--- src/rtl/serial_adder_pkg.sv ---
// serial_adder_pkg: shared FSM state encoding and parameter legality check for serial_adder
package serial_adder_pkg;
  typedef enum logic [1:0] {IDLE = 2'd0, RUN = 2'd1, DONE = 2'd2} state_t;
  function automatic bit width_ok(input int width, input int chunk);
    return chunk >= 1 && width >= 2 && width % chunk == 0;
  endfunction
endpackage

--- src/rtl/fa_chunk.sv ---
// fa_chunk: combinational N-bit ripple slice; a,b,cin in; s, cout, c_msb (carry into top bit) out
module fa_chunk #(
  parameter int N = 1
) (
  input  logic [N-1:0] a,
  input  logic [N-1:0] b,
  input  logic         cin,
  output logic [N-1:0] s,
  output logic         cout,
  output logic         c_msb
);
  assign {cout, s} = {1'b0, a} + {1'b0, b} + {{N{1'b0}}, cin};
  assign c_msb = s[N-1] ^ a[N-1] ^ b[N-1];
endmodule

--- src/rtl/serial_adder.sv ---
// serial_adder: digit-serial add/sub, CHUNK bits per clock; start/busy/done handshake, sum/c_out/overflow results
module serial_adder
  import serial_adder_pkg::*;
#(
  parameter int WIDTH = 8,
  parameter int CHUNK = 1
) (
  input  logic             clk,
  input  logic             rst,
  input  logic             start,
  input  logic [WIDTH-1:0] in_a,
  input  logic [WIDTH-1:0] in_b,
  input  logic             c_in,
  input  logic             sub,
  output logic             busy,
  output logic             done,
  output logic [WIDTH-1:0] sum,
  output logic             c_out,
  output logic             overflow
);
  localparam int STEPS = WIDTH / CHUNK;
  localparam int CW = $clog2(STEPS + 1);
  if (!width_ok(WIDTH, CHUNK)) begin : g_bad_width
    $error("serial_adder: WIDTH must be >= 2 and a multiple of CHUNK");
  end
  state_t           r_state, w_next;
  logic [WIDTH-1:0] r_a, r_b, r_sum;
  logic             r_c, r_cout, r_ovf;
  logic [CW-1:0]    r_cnt;
  logic [CHUNK-1:0] w_s;
  logic             w_cout, w_cmsb, w_last;
  fa_chunk #(.N(CHUNK)) u_fa (
    .a    (r_a[CHUNK-1:0]),
    .b    (r_b[CHUNK-1:0]),
    .cin  (r_c),
    .s    (w_s),
    .cout (w_cout),
    .c_msb(w_cmsb)
  );
  assign w_last = r_cnt == CW'(STEPS - 1);
  always_comb begin
    w_next = r_state == RUN ? (w_last ? DONE : RUN) : (start ? RUN : IDLE);
    busy   = r_state == RUN;
    done   = r_state == DONE;
  end
  always_ff @(posedge clk) begin
    if (rst) begin
      r_state <= IDLE;
      r_a     <= '0;
      r_b     <= '0;
      r_sum   <= '0;
      r_c     <= 1'b0;
      r_cout  <= 1'b0;
      r_ovf   <= 1'b0;
      r_cnt   <= '0;
    end else begin
      r_state <= w_next;
      if (r_state != RUN && start) begin
        r_a   <= in_a;
        r_b   <= sub ? ~in_b : in_b;
        r_c   <= c_in ^ sub;
        r_cnt <= '0;
      end else if (r_state == RUN) begin
        r_sum <= (r_sum >> CHUNK) | (WIDTH'(w_s) << (WIDTH - CHUNK));
        r_a   <= r_a >> CHUNK;
        r_b   <= r_b >> CHUNK;
        r_c   <= w_cout;
        r_cnt <= r_cnt + CW'(1);
        if (w_last) begin
          r_cout <= w_cout;
          r_ovf  <= w_cmsb ^ w_cout;
        end
      end
    end
  end
  assign sum      = r_sum;
  assign c_out    = r_cout;
  assign overflow = r_ovf;
endmodule

--- config.mk ---
export PLATFORM = asap7
export DESIGN_NAME = serial_adder
export DESIGN_NICKNAME = d
export VERILOG_FILES = /design/src/rtl/serial_adder_pkg.sv /design/src/rtl/fa_chunk.sv /design/src/rtl/serial_adder.sv
export SDC_FILE = /design/constraint.sdc
export NUM_CORES = 1
export LEC_CHECK = 0
export ABC_AREA = 1
export BUFFER_PORTS_ARGS = -buffer_cell BUFx2_ASAP7_75t_R
export CAP_MARGIN = 30
export CORE_UTILIZATION = 50
export CORNER = BC
export DETAILED_ROUTE_END_ITERATION = 16
export HOLD_SLACK_MARGIN = 12.0
export PLACE_DENSITY = 0.79
export SLEW_MARGIN = 20
export SYNTH_ARGS = -nofsm -noshare
export SYNTH_HDL_FRONTEND = slang
export SYNTH_SLANG_ARGS = --single-unit
--- constraint.sdc ---
# times in ps, capacitances in fF
create_clock -name clk -period 260 [get_ports clk]
set_clock_uncertainty 20 [all_clocks]
set_input_delay 52 -clock clk [delete_from_list [all_inputs] [get_ports clk]]
set_output_delay 52 -clock clk [all_outputs]
set_load 2 [all_outputs]
-- Word level (Yosys, flattened, before mapping)
Index checks and enable logic that the tools add are counted.
- word-level logic and storage cells: 37
- output and inout port bits: 12
- register bits after elaboration: 33
- input bits: 21
- add/sub/neg operators: 3
- eq/ne operators: 4
- reductions and logical operators: 5
- bitwise gates (word level): 7
- multiplexer cells: 10
- operators by type and width (cell ; count):
    2-to-1 mux 8 bit ; 5
    NOT 8 bit ; 1
    OR 7 x 8 -> 8 bit ; 1
    adder 4 x 1 -> 4 bit (second input constant) ; 1
    == test 4 x 3 -> 1 bit (second input constant) ; 1
    2-to-1 mux 2 bit ; 2
    bitwise XOR 1 bit ; 4
    2-to-1 mux 1 bit ; 3
    AND reduction 3 bit ; 1
    adder 1 x 1 -> 2 bit ; 1
    adder 2 x 1 -> 2 bit ; 1
    == test 2 x 1 -> 1 bit (second input constant) ; 1
    == test 2 bit (second input constant) ; 1
    != test 2 x 1 -> 1 bit (second input constant) ; 1
    AND reduction 2 bit ; 1
    nonzero test 2 bit ; 1
    OR reduction 2 bit ; 1
    logical AND 1 bit ; 1
    NOT 1 bit ; 1

-- Depth between registers and ports, before layout
Gate-level depths: netlist of run 1.
- depth in word-level cells: 5
- depth in mapped cells: 6
- gate-level depth less buffers: 6

-- By module
From an unflattened synthesis of run 1, not the netlist that was laid out.
- cells, all modules: 202
- area, all modules: 25.967 µm²
- modules (own cells, without submodules) (module ; times used ; cells each ; seq. area each (µm²) ; area each (µm²)):
    serial_adder ; 1 ; 198 ; 9.623 ; 25.544
    fa_chunk ; 1 ; 4 ; 0.000 ; 0.423

-- Least setup slack after synthesis of run 1
Ideal clock, no wire load.
- path type: register -> register
- start point: register r_state[1]
- end point: register r_a[0]
- arrival: 134.6 ps
- slack: 91.4 ps
- library setup time: 13.9 ps
- path buffers: 1
- period minus slack after synthesis: 168.6 ps
- cell stages (with the launch flop): 7
- data required time: 226.1 ps
- path through: DFFHQNx1 > INVx3 > NOR2x2 > NOR2x2 > BUFx12f > AOI21x1 > AOI21x1
- word-level cells in the longest chain between the ends: 3
- elaborated cells between the ends (all ways): 5
- those cells by class: eq/ne (2); mux (1); reduce/logical (2)
- ends and longest elaborated chain (element ; RTL line ; text):
    from (decl) ; serial_adder.sv:26 ; state_t r_state, w_next;
    from (signal assigned) ; serial_adder.sv:57 ; r_state <= w_next;
    != test 2 x 1 -> 1 bit ; serial_adder.sv:58 ; if (r_state != RUN && start) begin
    logical AND 1 bit ; serial_adder.sv:58 ;
    2-to-1 mux 8 bit / nonzero test 2 bit (equally long branches) ; n/a ;
    to (signal assigned) ; serial_adder.sv:59 ; r_a <= in_a;
    to (signal assigned) ; serial_adder.sv:65 ; r_a <= r_a >> CHUNK;
    to (decl) ; serial_adder.sv:27 ; logic [WIDTH-1:0] r_a, r_b, r_sum;
Several ways; a longest one is shown, not always the timed one.
A chain may end at the register's enable or synchronous reset.

-- Worst setup path after layout of run 1
- start point: register r_state[1]
- end point: output busy
- word-level cells in the longest chain between the ends: 1
- ends and longest elaborated chain (element ; RTL line ; text):
    == test 2 x 1 -> 1 bit ; serial_adder.sv:43 ; busy = r_state == RUN;
    to (decl) ; serial_adder.sv:15 ; output logic busy,
Every way passes these cells.

==> results.py, run 1 <==
metrics = {
    "power": {
        "cellPowerDensity_mw_per_mm2": 14700,
        "p_leak_uw": 0.0182,
        "vdd_drop_max_uv": 2800,
    },
    "placement": {
        "place_ws_ps": 59.4,
        "dp_hpwl_um": 281,
        "dp.cells": 275,
        "place_congestion": 0.505,
        "io_buffers": 32,
    },
    "detailed_routing": {
        "firstDrtPassIters": 2,
        "drcViolationCount": 0,
        "num_vias": 1578,
        "postRouteAntennaNets": 0,
        "drt-total-wl_um": 361,
        "vias_per_cell": 5.40,
        "wire_per_inst_um": 1.24,
        "drtIter0Drc": 38,
    },
    "cells_and_area": {
        "stdcell_count": 292,
        "drive_above_1_share_pct": 36.7,
        "synthToLayoutAreaGrowth_pct": 17.8,
        "antenna_cells": 0,
        "nNetsFinal": 261,
        "fillers": 277,
        "regArea_um2": 9.62,
        "multi_input_area_um2": 13.5,
    },
    "setup_path": {
        "crit_slowest_cell": "DFFHQNx1",
        "regToRegSetupSlack_ps": 53,
        "worst_path_largest_cell_delay_ps": 54,
        "r2r_start": "r_state[1]",
        "cp_cell_sequence": "INVx3, NOR2x2, BUFx2",
        "path_buf_inv": 2,
        "worstPathRequired_ps": 188,
        "r2r-end": "r_a[0]",
        "crit_type": "reg -> out",
        "cp-start-kind": "register",
        "cp_top_family": "flip-flops",
        "worst_setup_path_end_kind": "primary output",
        "reg2reg_depth": 6,
        "worstPathArrival_ps": 149,
        "crit_fanout": 13,
    },
    "sta": {
        "setup_ws_ps": 39.2,
        "hold_violations": 0,
        "fmax_mhz": 4530,
        "max_slew_margin_pct": 69.9,
        "timing.final.crit_share_pct": 84.9,
        "tightest_slew_ps": 96.4,
        "finalSetupViolCount": 0,
        "min_period_ps": 221,
        "fin_setup_tns_ps": 0,
        "slew_violations": 0,
        "rsz0062_at_grt": "no",
    },
    "floorplan": {
        "pin_count": 33,
        "die_y_um": 9.16,
        "rows": 26,
        "core_region_area_um2": 50.0,
        "die_w_um": 9.16,
        "dieArea_um2": 83.9,
        "start_util_pct": 51.2,
    },
    "global_routing": {
        "grt_max_degree": 19,
        "grt_first_pass_wirelength_um": 649,
        "overflow": 0,
        "track_usage_pct": 5.92,
        "grt_pass1_vias": 1597,
    },
    "clock_tree": {
        "cts_buffer_depth": 2,
        "clk_pin_slew_worst_paths_ps": 24,
        "cts.sinks": 33,
        "root_buffer": "BUFx2",
        "clock_latency_ps": 38,
        "cts_max_level": 2,
        "cts_resized": 0,
        "cts_tree": "built",
        "numCtsBuffers": 5,
    },
    "worst_hold_path": {
        "hold_path.class": "in -> reg",
        "whs_endpoint": "r_c",
        "hold_depth": 2,
        "worstHoldStart": "rst",
    },
    "yosys": {
        "syn_inst": 198,
        "synth_fp_nets": 220,
        "yosys_warnings": 1,
        "synth_area_um2": 25.6,
        "yosysUniqueCellTypes": 22,
        "avgSynthCellArea_um2": 0.129,
        "ys_seq_area_share_pct": 37.6,
        "synth_seq_cells": 33,
    },
    "run": {
        "drv_cap": 0,
    },
    "status": {
        "status": "finished clean",
    },
}
how the worst max path moves through the flow:
stage	start	endpoint	slack [ps]	depth (start not counted)
after floorplan	r_state[1]	r_a[0]	91	6
after global placement	r_state[1]	r_a[7]	62	5
after detailed placement	r_state[1]	r_cnt[1]	59	5
after CTS	r_state[1]	busy	38	3
after global routing	r_state[1]	busy	32	3
final	r_state[1]	busy	39	3
state kept, by name, indices dropped and copies added (netlist names):
name	count
r_a	8
r_b	8
sum	8
r_cnt	4
r_state	2
c_out	1
overflow	1
r_c	1
synthesized netlist by cell type:
library cell	instances	area, µm²
OA21x2	14	1.43
INVx1	31	1.36
NOR2x1	21	1.84
XOR2x2	10	1.60
NAND3x1	2	0.321
BUFx6f	1	0.146
OR2x2	5	0.437
AO21x1	1	0.0875
OAI21x1	3	0.350
AOI21x1	35	4.08
BUFx4f	2	0.233
DFFHQNx1	33	9.62
NAND2x1	20	1.75
FAx1	1	0.204
BUFx12f	1	0.262
BUFx3	1	0.0875
INVx3	2	0.146
NOR2x2	4	0.583
NAND2x2	2	0.292
AND3x1	4	0.350
AOI22x1	1	0.146
BUFx2	4	0.292
placed cells by master (no fill, tap or decap), drive strengths merged:
master / n
DFFHQN: 33
FA: 1
OA21: 14
BUF: 51
XOR2: 10
OR2: 5
AND3: 4
OAI21: 3
NOR2: 25
AOI21: 35
AO21: 1
INV: 33
NAND2: 22
AOI22: 1
NAND3: 2
worst register-to-register path, stage by stage, from the launching register on:
cell	delay, ps
DFFHQNx1	54
INVx3	11
NOR2x2	22
NOR2x1	54
NAND2x1	16
AOI21x1	10
BUFx2	15
repair_timing:
action / CTS / global route
hold buffers: 9 / 0
hold endpoints to repair: 8 / 0
setup endpoints to repair: 0 / 0
setup buffers: 0 / 0
per-layer routing:
layer,routed length [µm],global-route usage [%]
M7,0,0
M6,0,0
M5,16,2.55
M4,29,3.11
M3,176,11.4
M2,139,11.9
logic make-up after synthesis:
group | Yosys count | synth area share, %
buffers and inverters | 42 | 9.85
xor gates and xnor gates | 10 | 6.26
AOI/OAI and AO/OA | 54 | 23.8
DFF | 33 | 37.6
and+or+nand+nor | 58 | 21.7
adders and majority gates | 1 | 0.797
stage by stage:
| stage | power [µW] | util, % | instance area [µm²] | hold WS [ps] |
|---|---|---|---|---|
| after floorplan | 290 | - | 25.6 | 22.7 |
| after global placement | 301 | 57.2 | 28.6 | 23.5 |
| after detailed placement | 302 | 57.2 | 28.6 | 23.9 |
| after CTS | 447 | 60.3 | 30.2 | 12.5 |
| after global routing | 456 | 60.3 | 30.2 | 12.9 |
| final | 444 | 60.3 | 30.2 | 13.6 |
area by class of cell:
| type | instances | share of cell area, % |
|---|---|---|
| multi-input cells | 123 | 44.6 |
| flip-flops and latches | 33 | 31.9 |
| well taps | 52 | 5.02 |
| inverters | 33 | 4.98 |
| repair buffers | 43 | 10.5 |
| clock buffers | 8 | 3.00 |
power by group:
| group | internal [µW] | total (µW) | switching, µW | leakage (µW) |
|---|---|---|---|---|
| Clock | 82.4 | 147 | 65.0 | 0.000718 |
| Combinational | 39.0 | 86.2 | 47.2 | 0.0121 |
| Sequential | 204 | 211 | 6.31 | 0.00537 |
| Total | 326 | 444 | 118 | 0.0182 |
(Power assumes the default switching activity.)
==> run 2: changes to the inputs <==
--- a/config.mk
+++ b/config.mk
@@ -12,7 +12,7 @@
 export CORNER = BC
 export DETAILED_ROUTE_END_ITERATION = 16
 export HOLD_SLACK_MARGIN = 12.0
-export PLACE_DENSITY = 0.79
+export PLACE_DENSITY = 0.82
 export SLEW_MARGIN = 20
 export SYNTH_ARGS = -nofsm -noshare
 export SYNTH_HDL_FRONTEND = slang
==> constraint.sdc (replaced) <==
# times in ps, capacitances in fF
create_clock -name clk -period 200 [get_ports clk]
set_clock_uncertainty 20 [all_clocks]
set_input_delay 40 -clock clk [delete_from_list [all_inputs] [get_ports clk]]
set_output_delay 40 -clock clk [all_outputs]
set_load 2 [all_outputs]
==> run 2 against run 1 <==
Via count is 3.2% higher. Sequential power up 30%. Combinational power increased by 40%. Clock-buffer cell count decreased by 1. Sequential share of layout area fell by 1.0 points. Power rose by 21%. Register-to-register slack worse by 35 ps. Clock power shrank 4%.
==> results.py, run 2 (synthesized netlist as in run 1, its figures left out) <==
metrics = {
    "detailed_routing": {
        "wl_m4_um": 36,
        "num_vias": 1628,
        "vias_per_cell": 5.30,
        "wire_per_inst_um": 1.23,
        "firstDrtPassIters": 2,
        "drt-total-wl_um": 379,
        "wl_m3_um": 185,
        "postRouteAntennaNets": 0,
        "m2_length_um": 140,
        "drcViolationCount": 0,
        "drtIter0Drc": 18,
    },
    "floorplan": {
        "dieArea_um2": 83.9,
        "rows": 26,
        "die_y_um": 9.16,
        "core_region_area_um2": 50.0,
        "start_util_pct": 51.2,
        "die_w_um": 9.16,
        "pin_count": 33,
    },
    "placement": {
        "io_buffers": 32,
        "dp_hpwl_um": 288,
        "place_congestion": 0.496,
    },
    "global_routing": {
        "grt_pass1_vias": 1746,
        "grt_max_degree": 18,
        "track_usage_pct": 6.20,
        "overflow": 0,
        "grt_first_pass_wirelength_um": 689,
    },
    "cells_and_area": {
        "drive_above_1_share_pct": 40.8,
        "final_util_pct": 62.4,
        "synthToLayoutAreaGrowth_pct": 21.9,
        "nNetsFinal": 276,
        "final_common_cell": "BUFx2",
        "antenna_cells": 0,
        "fillers": 285,
        "layout_common_cells": "BUFx2, AOI21x1, DFFHQNx1",
    },
    "setup_path": {
        "crit_type": "reg -> out",
        "cp-start-kind": "register",
        "r2r_start": "r_state[1]",
        "critPathLaunch": "r_state[1]",
        "regToRegSetupSlack_ps": 18,
        "worst_setup_path_end_kind": "primary output",
        "crit_fanout": 2,
        "r2r-end": "r_a[3]",
        "reg2reg_depth": 7,
        "worstPathArrival_ps": 128,
        "worstPathRequired_ps": 140,
        "crit_end": "done",
    },
    "clock_tree": {
        "cts_buffer_depth": 2,
        "root_buffer": "BUFx2",
        "cts_max_level": 2,
        "clock_latency_ps": 37,
        "clk_pin_slew_worst_paths_ps": 23,
        "cts_tree": "built",
        "cts.sinks": 33,
        "numCtsBuffers": 5,
    },
    "sta": {
        "hold_slack_ps": 14.0,
        "hold_violations": 0,
        "rsz0062_at_grt": "no",
        "tightest_slew_ps": 50.0,
        "fin_setup_tns_ps": 0,
        "slew_violations": 0,
        "fmax_mhz": 5320,
        "min_period_ps": 188,
        "max_slew_margin_pct": 84.4,
        "timing.final.crit_share_pct": 94.0,
        "finalSetupViolCount": 0,
    },
    "power": {
        "finalPower_uw": 535,
        "p_leak_uw": 0.0189,
        "cellPowerDensity_mw_per_mm2": 17200,
        "vdd_drop_max_uv": 4020,
    },
    "worst_hold_path": {
        "hold_depth": 4,
        "hold_path.class": "in -> reg",
    },
    "status": {
        "status": "finished clean",
    },
    "run": {
        "drv_cap": 0,
    },
}
-- run 2: layout make-up --
type / count / area, µm² / share of cell area, %
Multi-Input combinational cell: 123 / 13.5 / 43.2
Sequential cell: 33 / 9.64 / 30.9
Clock buffer: 7 / 0.554 / 1.77
Clock inverter: 1 / 0.0729 / 0.234
Timing Repair Buffer: 58 / 4.46 / 14.3
Tap cell: 52 / 1.52 / 4.86
Inverter: 33 / 1.50 / 4.81
-- run 2: report_power, final --
group | leakage (µW) | switching (µW) | internal [µW]
Clock | 0.000397 | 86.4 | 54.7
Combinational | 0.0131 | 63.3 | 57.3
Sequential | 0.00542 | 8.30 | 265
Total | 0.0189 | 158 | 377
-- run 2: worst min-delay path by stage --
stage / to / slack, ps / from
after global placement: c_out / 23 / c_out
final: r_b[4] / 14 / in_b[4]
after CTS: r_b[4] / 14 / in_b[4]
after detailed placement: c_out / 24 / c_out
after floorplan: r_a[7] / 22 / in_a[7]
after global routing: r_c / 13 / c_in
-- run 2: through the flow --
stage	instance area, µm²	cells	setup slack, ps
after floorplan	25.6	198	31.5
after global placement	29.1	279	22.2
after detailed placement	29.1	279	20.8
after CTS	31.2	307	11.1
after global routing	31.2	307	5.32
final	31.2	307	11.9
-- run 2: what timing repair did --
action	4_1_cts	5_1_grt
hold buffers	18	0
resized for setup	1	0
setup buffers	2	0
endpoints found under the setup margin	1	0
endpoints found under the hold margin	11	0
-- run 2: per-layer routing --
layer	track usage [%]	share of wire [%]
M5	2.65	4.5
M4	3.21	9.5
M3	12.5	49
M2	11.8	37
M7	0	0
M6	0	0
-- run 2: worst max-delay path: stages (launching register included) --
cell and delay (ps):
DFFHQNx2 48, BUFx3 19, NOR2x1 8, BUFx2 15
==> run 3: changes to the inputs <==
--- a/config.mk
+++ b/config.mk
@@ -8,6 +8,7 @@
 export ABC_AREA = 1
 export BUFFER_PORTS_ARGS = -buffer_cell BUFx2_ASAP7_75t_R
 export CAP_MARGIN = 30
+export CORE_ASPECT_RATIO = 1.4
 export CORE_UTILIZATION = 50
 export CORNER = BC
 export DETAILED_ROUTE_END_ITERATION = 16
==> run 3 against run 2 <==
Global-route usage is essentially flat. Power up 11%. Critical path depth is 5 higher. Hold slack better by 0.38 ps. Worst setup slack worse by 5.5 ps. Cell count is 7.2% higher. First-iteration DRC count down 72%. Largest cell class unchanged. Clock-buffer cell count rose by 1.
==> results.py, run 3 (synthesized netlist as in run 1, its figures left out) <==
metrics = {
    "cells_and_area": {
        "drive_above_1_share_pct": 43.4,
        "synthToLayoutAreaGrowth_pct": 27.5,
        "final_common_cell": "BUFx2",
        "final_util_pct": 65.1,
        "layout_common_cells": "BUFx2, AOI21x1, DFFHQNx1",
        "antenna_cells": 0,
        "nNetsFinal": 288,
    },
    "clock_tree": {
        "cts.sinks": 33,
        "clk_pin_slew_worst_paths_ps": 23,
        "root_buffer": "BUFx2",
        "cts_tree": "built",
        "numCtsBuffers": 5,
        "cts_max_level": 2,
        "clock_latency_ps": 38,
        "cts_buffer_depth": 2,
    },
    "setup_path": {
        "cp_cell_sequence": "INVx3, NOR2x2, BUFx3, NOR2x2, BUFx6f, AOI21x1, AOI21x1, BUFx2",
        "crit_type": "reg -> reg",
        "cp-start-kind": "register",
        "worstPathRequired_ps": 210,
        "crit_fanout": 9,
        "worstPathArrival_ps": 204,
        "worst_setup_path_end_kind": "register",
        "crit_slowest_cell": "DFFHQNx2",
        "worst_path_largest_cell_delay_ps": 48,
        "path_buf_inv": 4,
        "cp_top_family": "buffers and inverters",
    },
    "detailed_routing": {
        "top_layer_used": "M5",
        "wl_m3_um": 209,
        "wl_m4_um": 23,
        "firstDrtPassIters": 2,
        "m2_length_um": 131,
        "vias_per_cell": 5.19,
        "drtIter0Drc": 5,
        "wire_per_inst_um": 1.16,
        "postRouteAntennaNets": 0,
        "drt-total-wl_um": 383,
        "num_vias": 1709,
        "drcViolationCount": 0,
    },
    "sta": {
        "fmax_mhz": 5170,
        "tightest_slew_ps": 50.1,
        "fin_setup_tns_ps": 0,
        "rsz0062_at_grt": "no",
        "timing.final.crit_share_pct": 96.8,
        "min_period_ps": 194,
        "slew_violations": 0,
        "finalSetupViolCount": 0,
        "hold_violations": 0,
        "max_slew_margin_pct": 84.3,
    },
    "global_routing": {
        "track_usage_pct": 6.20,
        "grt_first_pass_wirelength_um": 668,
        "overflow": 0,
        "grt_max_degree": 15,
        "grt_pass1_vias": 1717,
    },
    "worst_hold_path": {
        "hold_path.class": "in -> reg",
    },
    "floorplan": {
        "core_region_area_um2": 50.2,
        "die_y_um": 10.5,
        "dieArea_um2": 84.3,
        "die_w_um": 8.05,
        "rows": 31,
        "pin_count": 33,
        "start_util_pct": 51.1,
    },
    "placement": {
        "place_congestion": 0.485,
        "io_buffers": 32,
        "dp_hpwl_um": 296,
    },
    "power": {
        "vdd_drop_max_uv": 3480,
        "p_leak_uw": 0.0199,
        "cellPowerDensity_mw_per_mm2": 18100,
    },
    "status": {
        "status": "finished clean",
    },
    "run": {
        "drv_cap": 0,
    },
}
[run 3: final timing paths]
kind	from	end	slack, ps	cells past startpoint
max	r_state[1]	r_a[0]	6	8
min	in_b[7]	r_b[7]	14	4
min reg2reg	overflow	overflow	24	3
max reg2reg	r_state[1]	r_a[0]	6	8
[run 3: metrics by stage]
stage | hold WS [ps] | cells | setup WS, ps | total power [µW] | cell area (µm²)
6_report | 14.4 | 329 | 6.40 | 592 | 32.7
5_1_grt | 12.8 | 329 | 0.604 | 609 | 32.7
4_1_cts | 13.3 | 327 | 6.20 | 595 | 32.5
3_5_place_dp | 23.9 | 291 | 23.8 | 398 | 29.5
3_3_place_gp | 23.6 | 291 | 25.1 | 397 | 29.5
2_1_floorplan | 22.3 | 198 | 31.5 | 377 | 25.6
[run 3: cell type report]
| cell class | count | area, µm² |
|---|---|---|
| Timing Repair Buffer | 70 | 5.34 |
| Fill cell | 270 | 17.5 |
| Inverter | 33 | 1.50 |
| Clock buffer | 8 | 0.904 |
| Tap cell | 62 | 1.81 |
| Multi-Input combinational cell | 123 | 13.5 |
| Sequential cell | 33 | 9.64 |
[run 3: repair_timing]
action	in CTS	in global routing
setup endpoints to repair	1	0
resized for setup	1	0
hold buffers	24	2
endpoints found under the hold margin	19	2
setup buffers	5	0
[run 3: metal layers]
layer | up-vias | global-route usage [%]
M3 | 48 | 13.5
M6 | 0 | 0
M4 | 21 | 2.66
M7 | - | 0
M2 | 894 | 10.8
M5 | 0 | 3.25
M1 | 746 | -
[run 3: worst reg2reg max path: cells and delay by family, from the launching register on]
kind            cells  stage delay (ps)
simple gates        2               32
buf+inv             4               66
flops               1               48
compound gates      2               20
[run 3: power by group]
| group | switching (µW) | internal (µW) |
|---|---|---|
| combinational | 64.8 | 62.0 |
| sequential | 8.10 | 266 |
| clock | 84.6 | 107 |
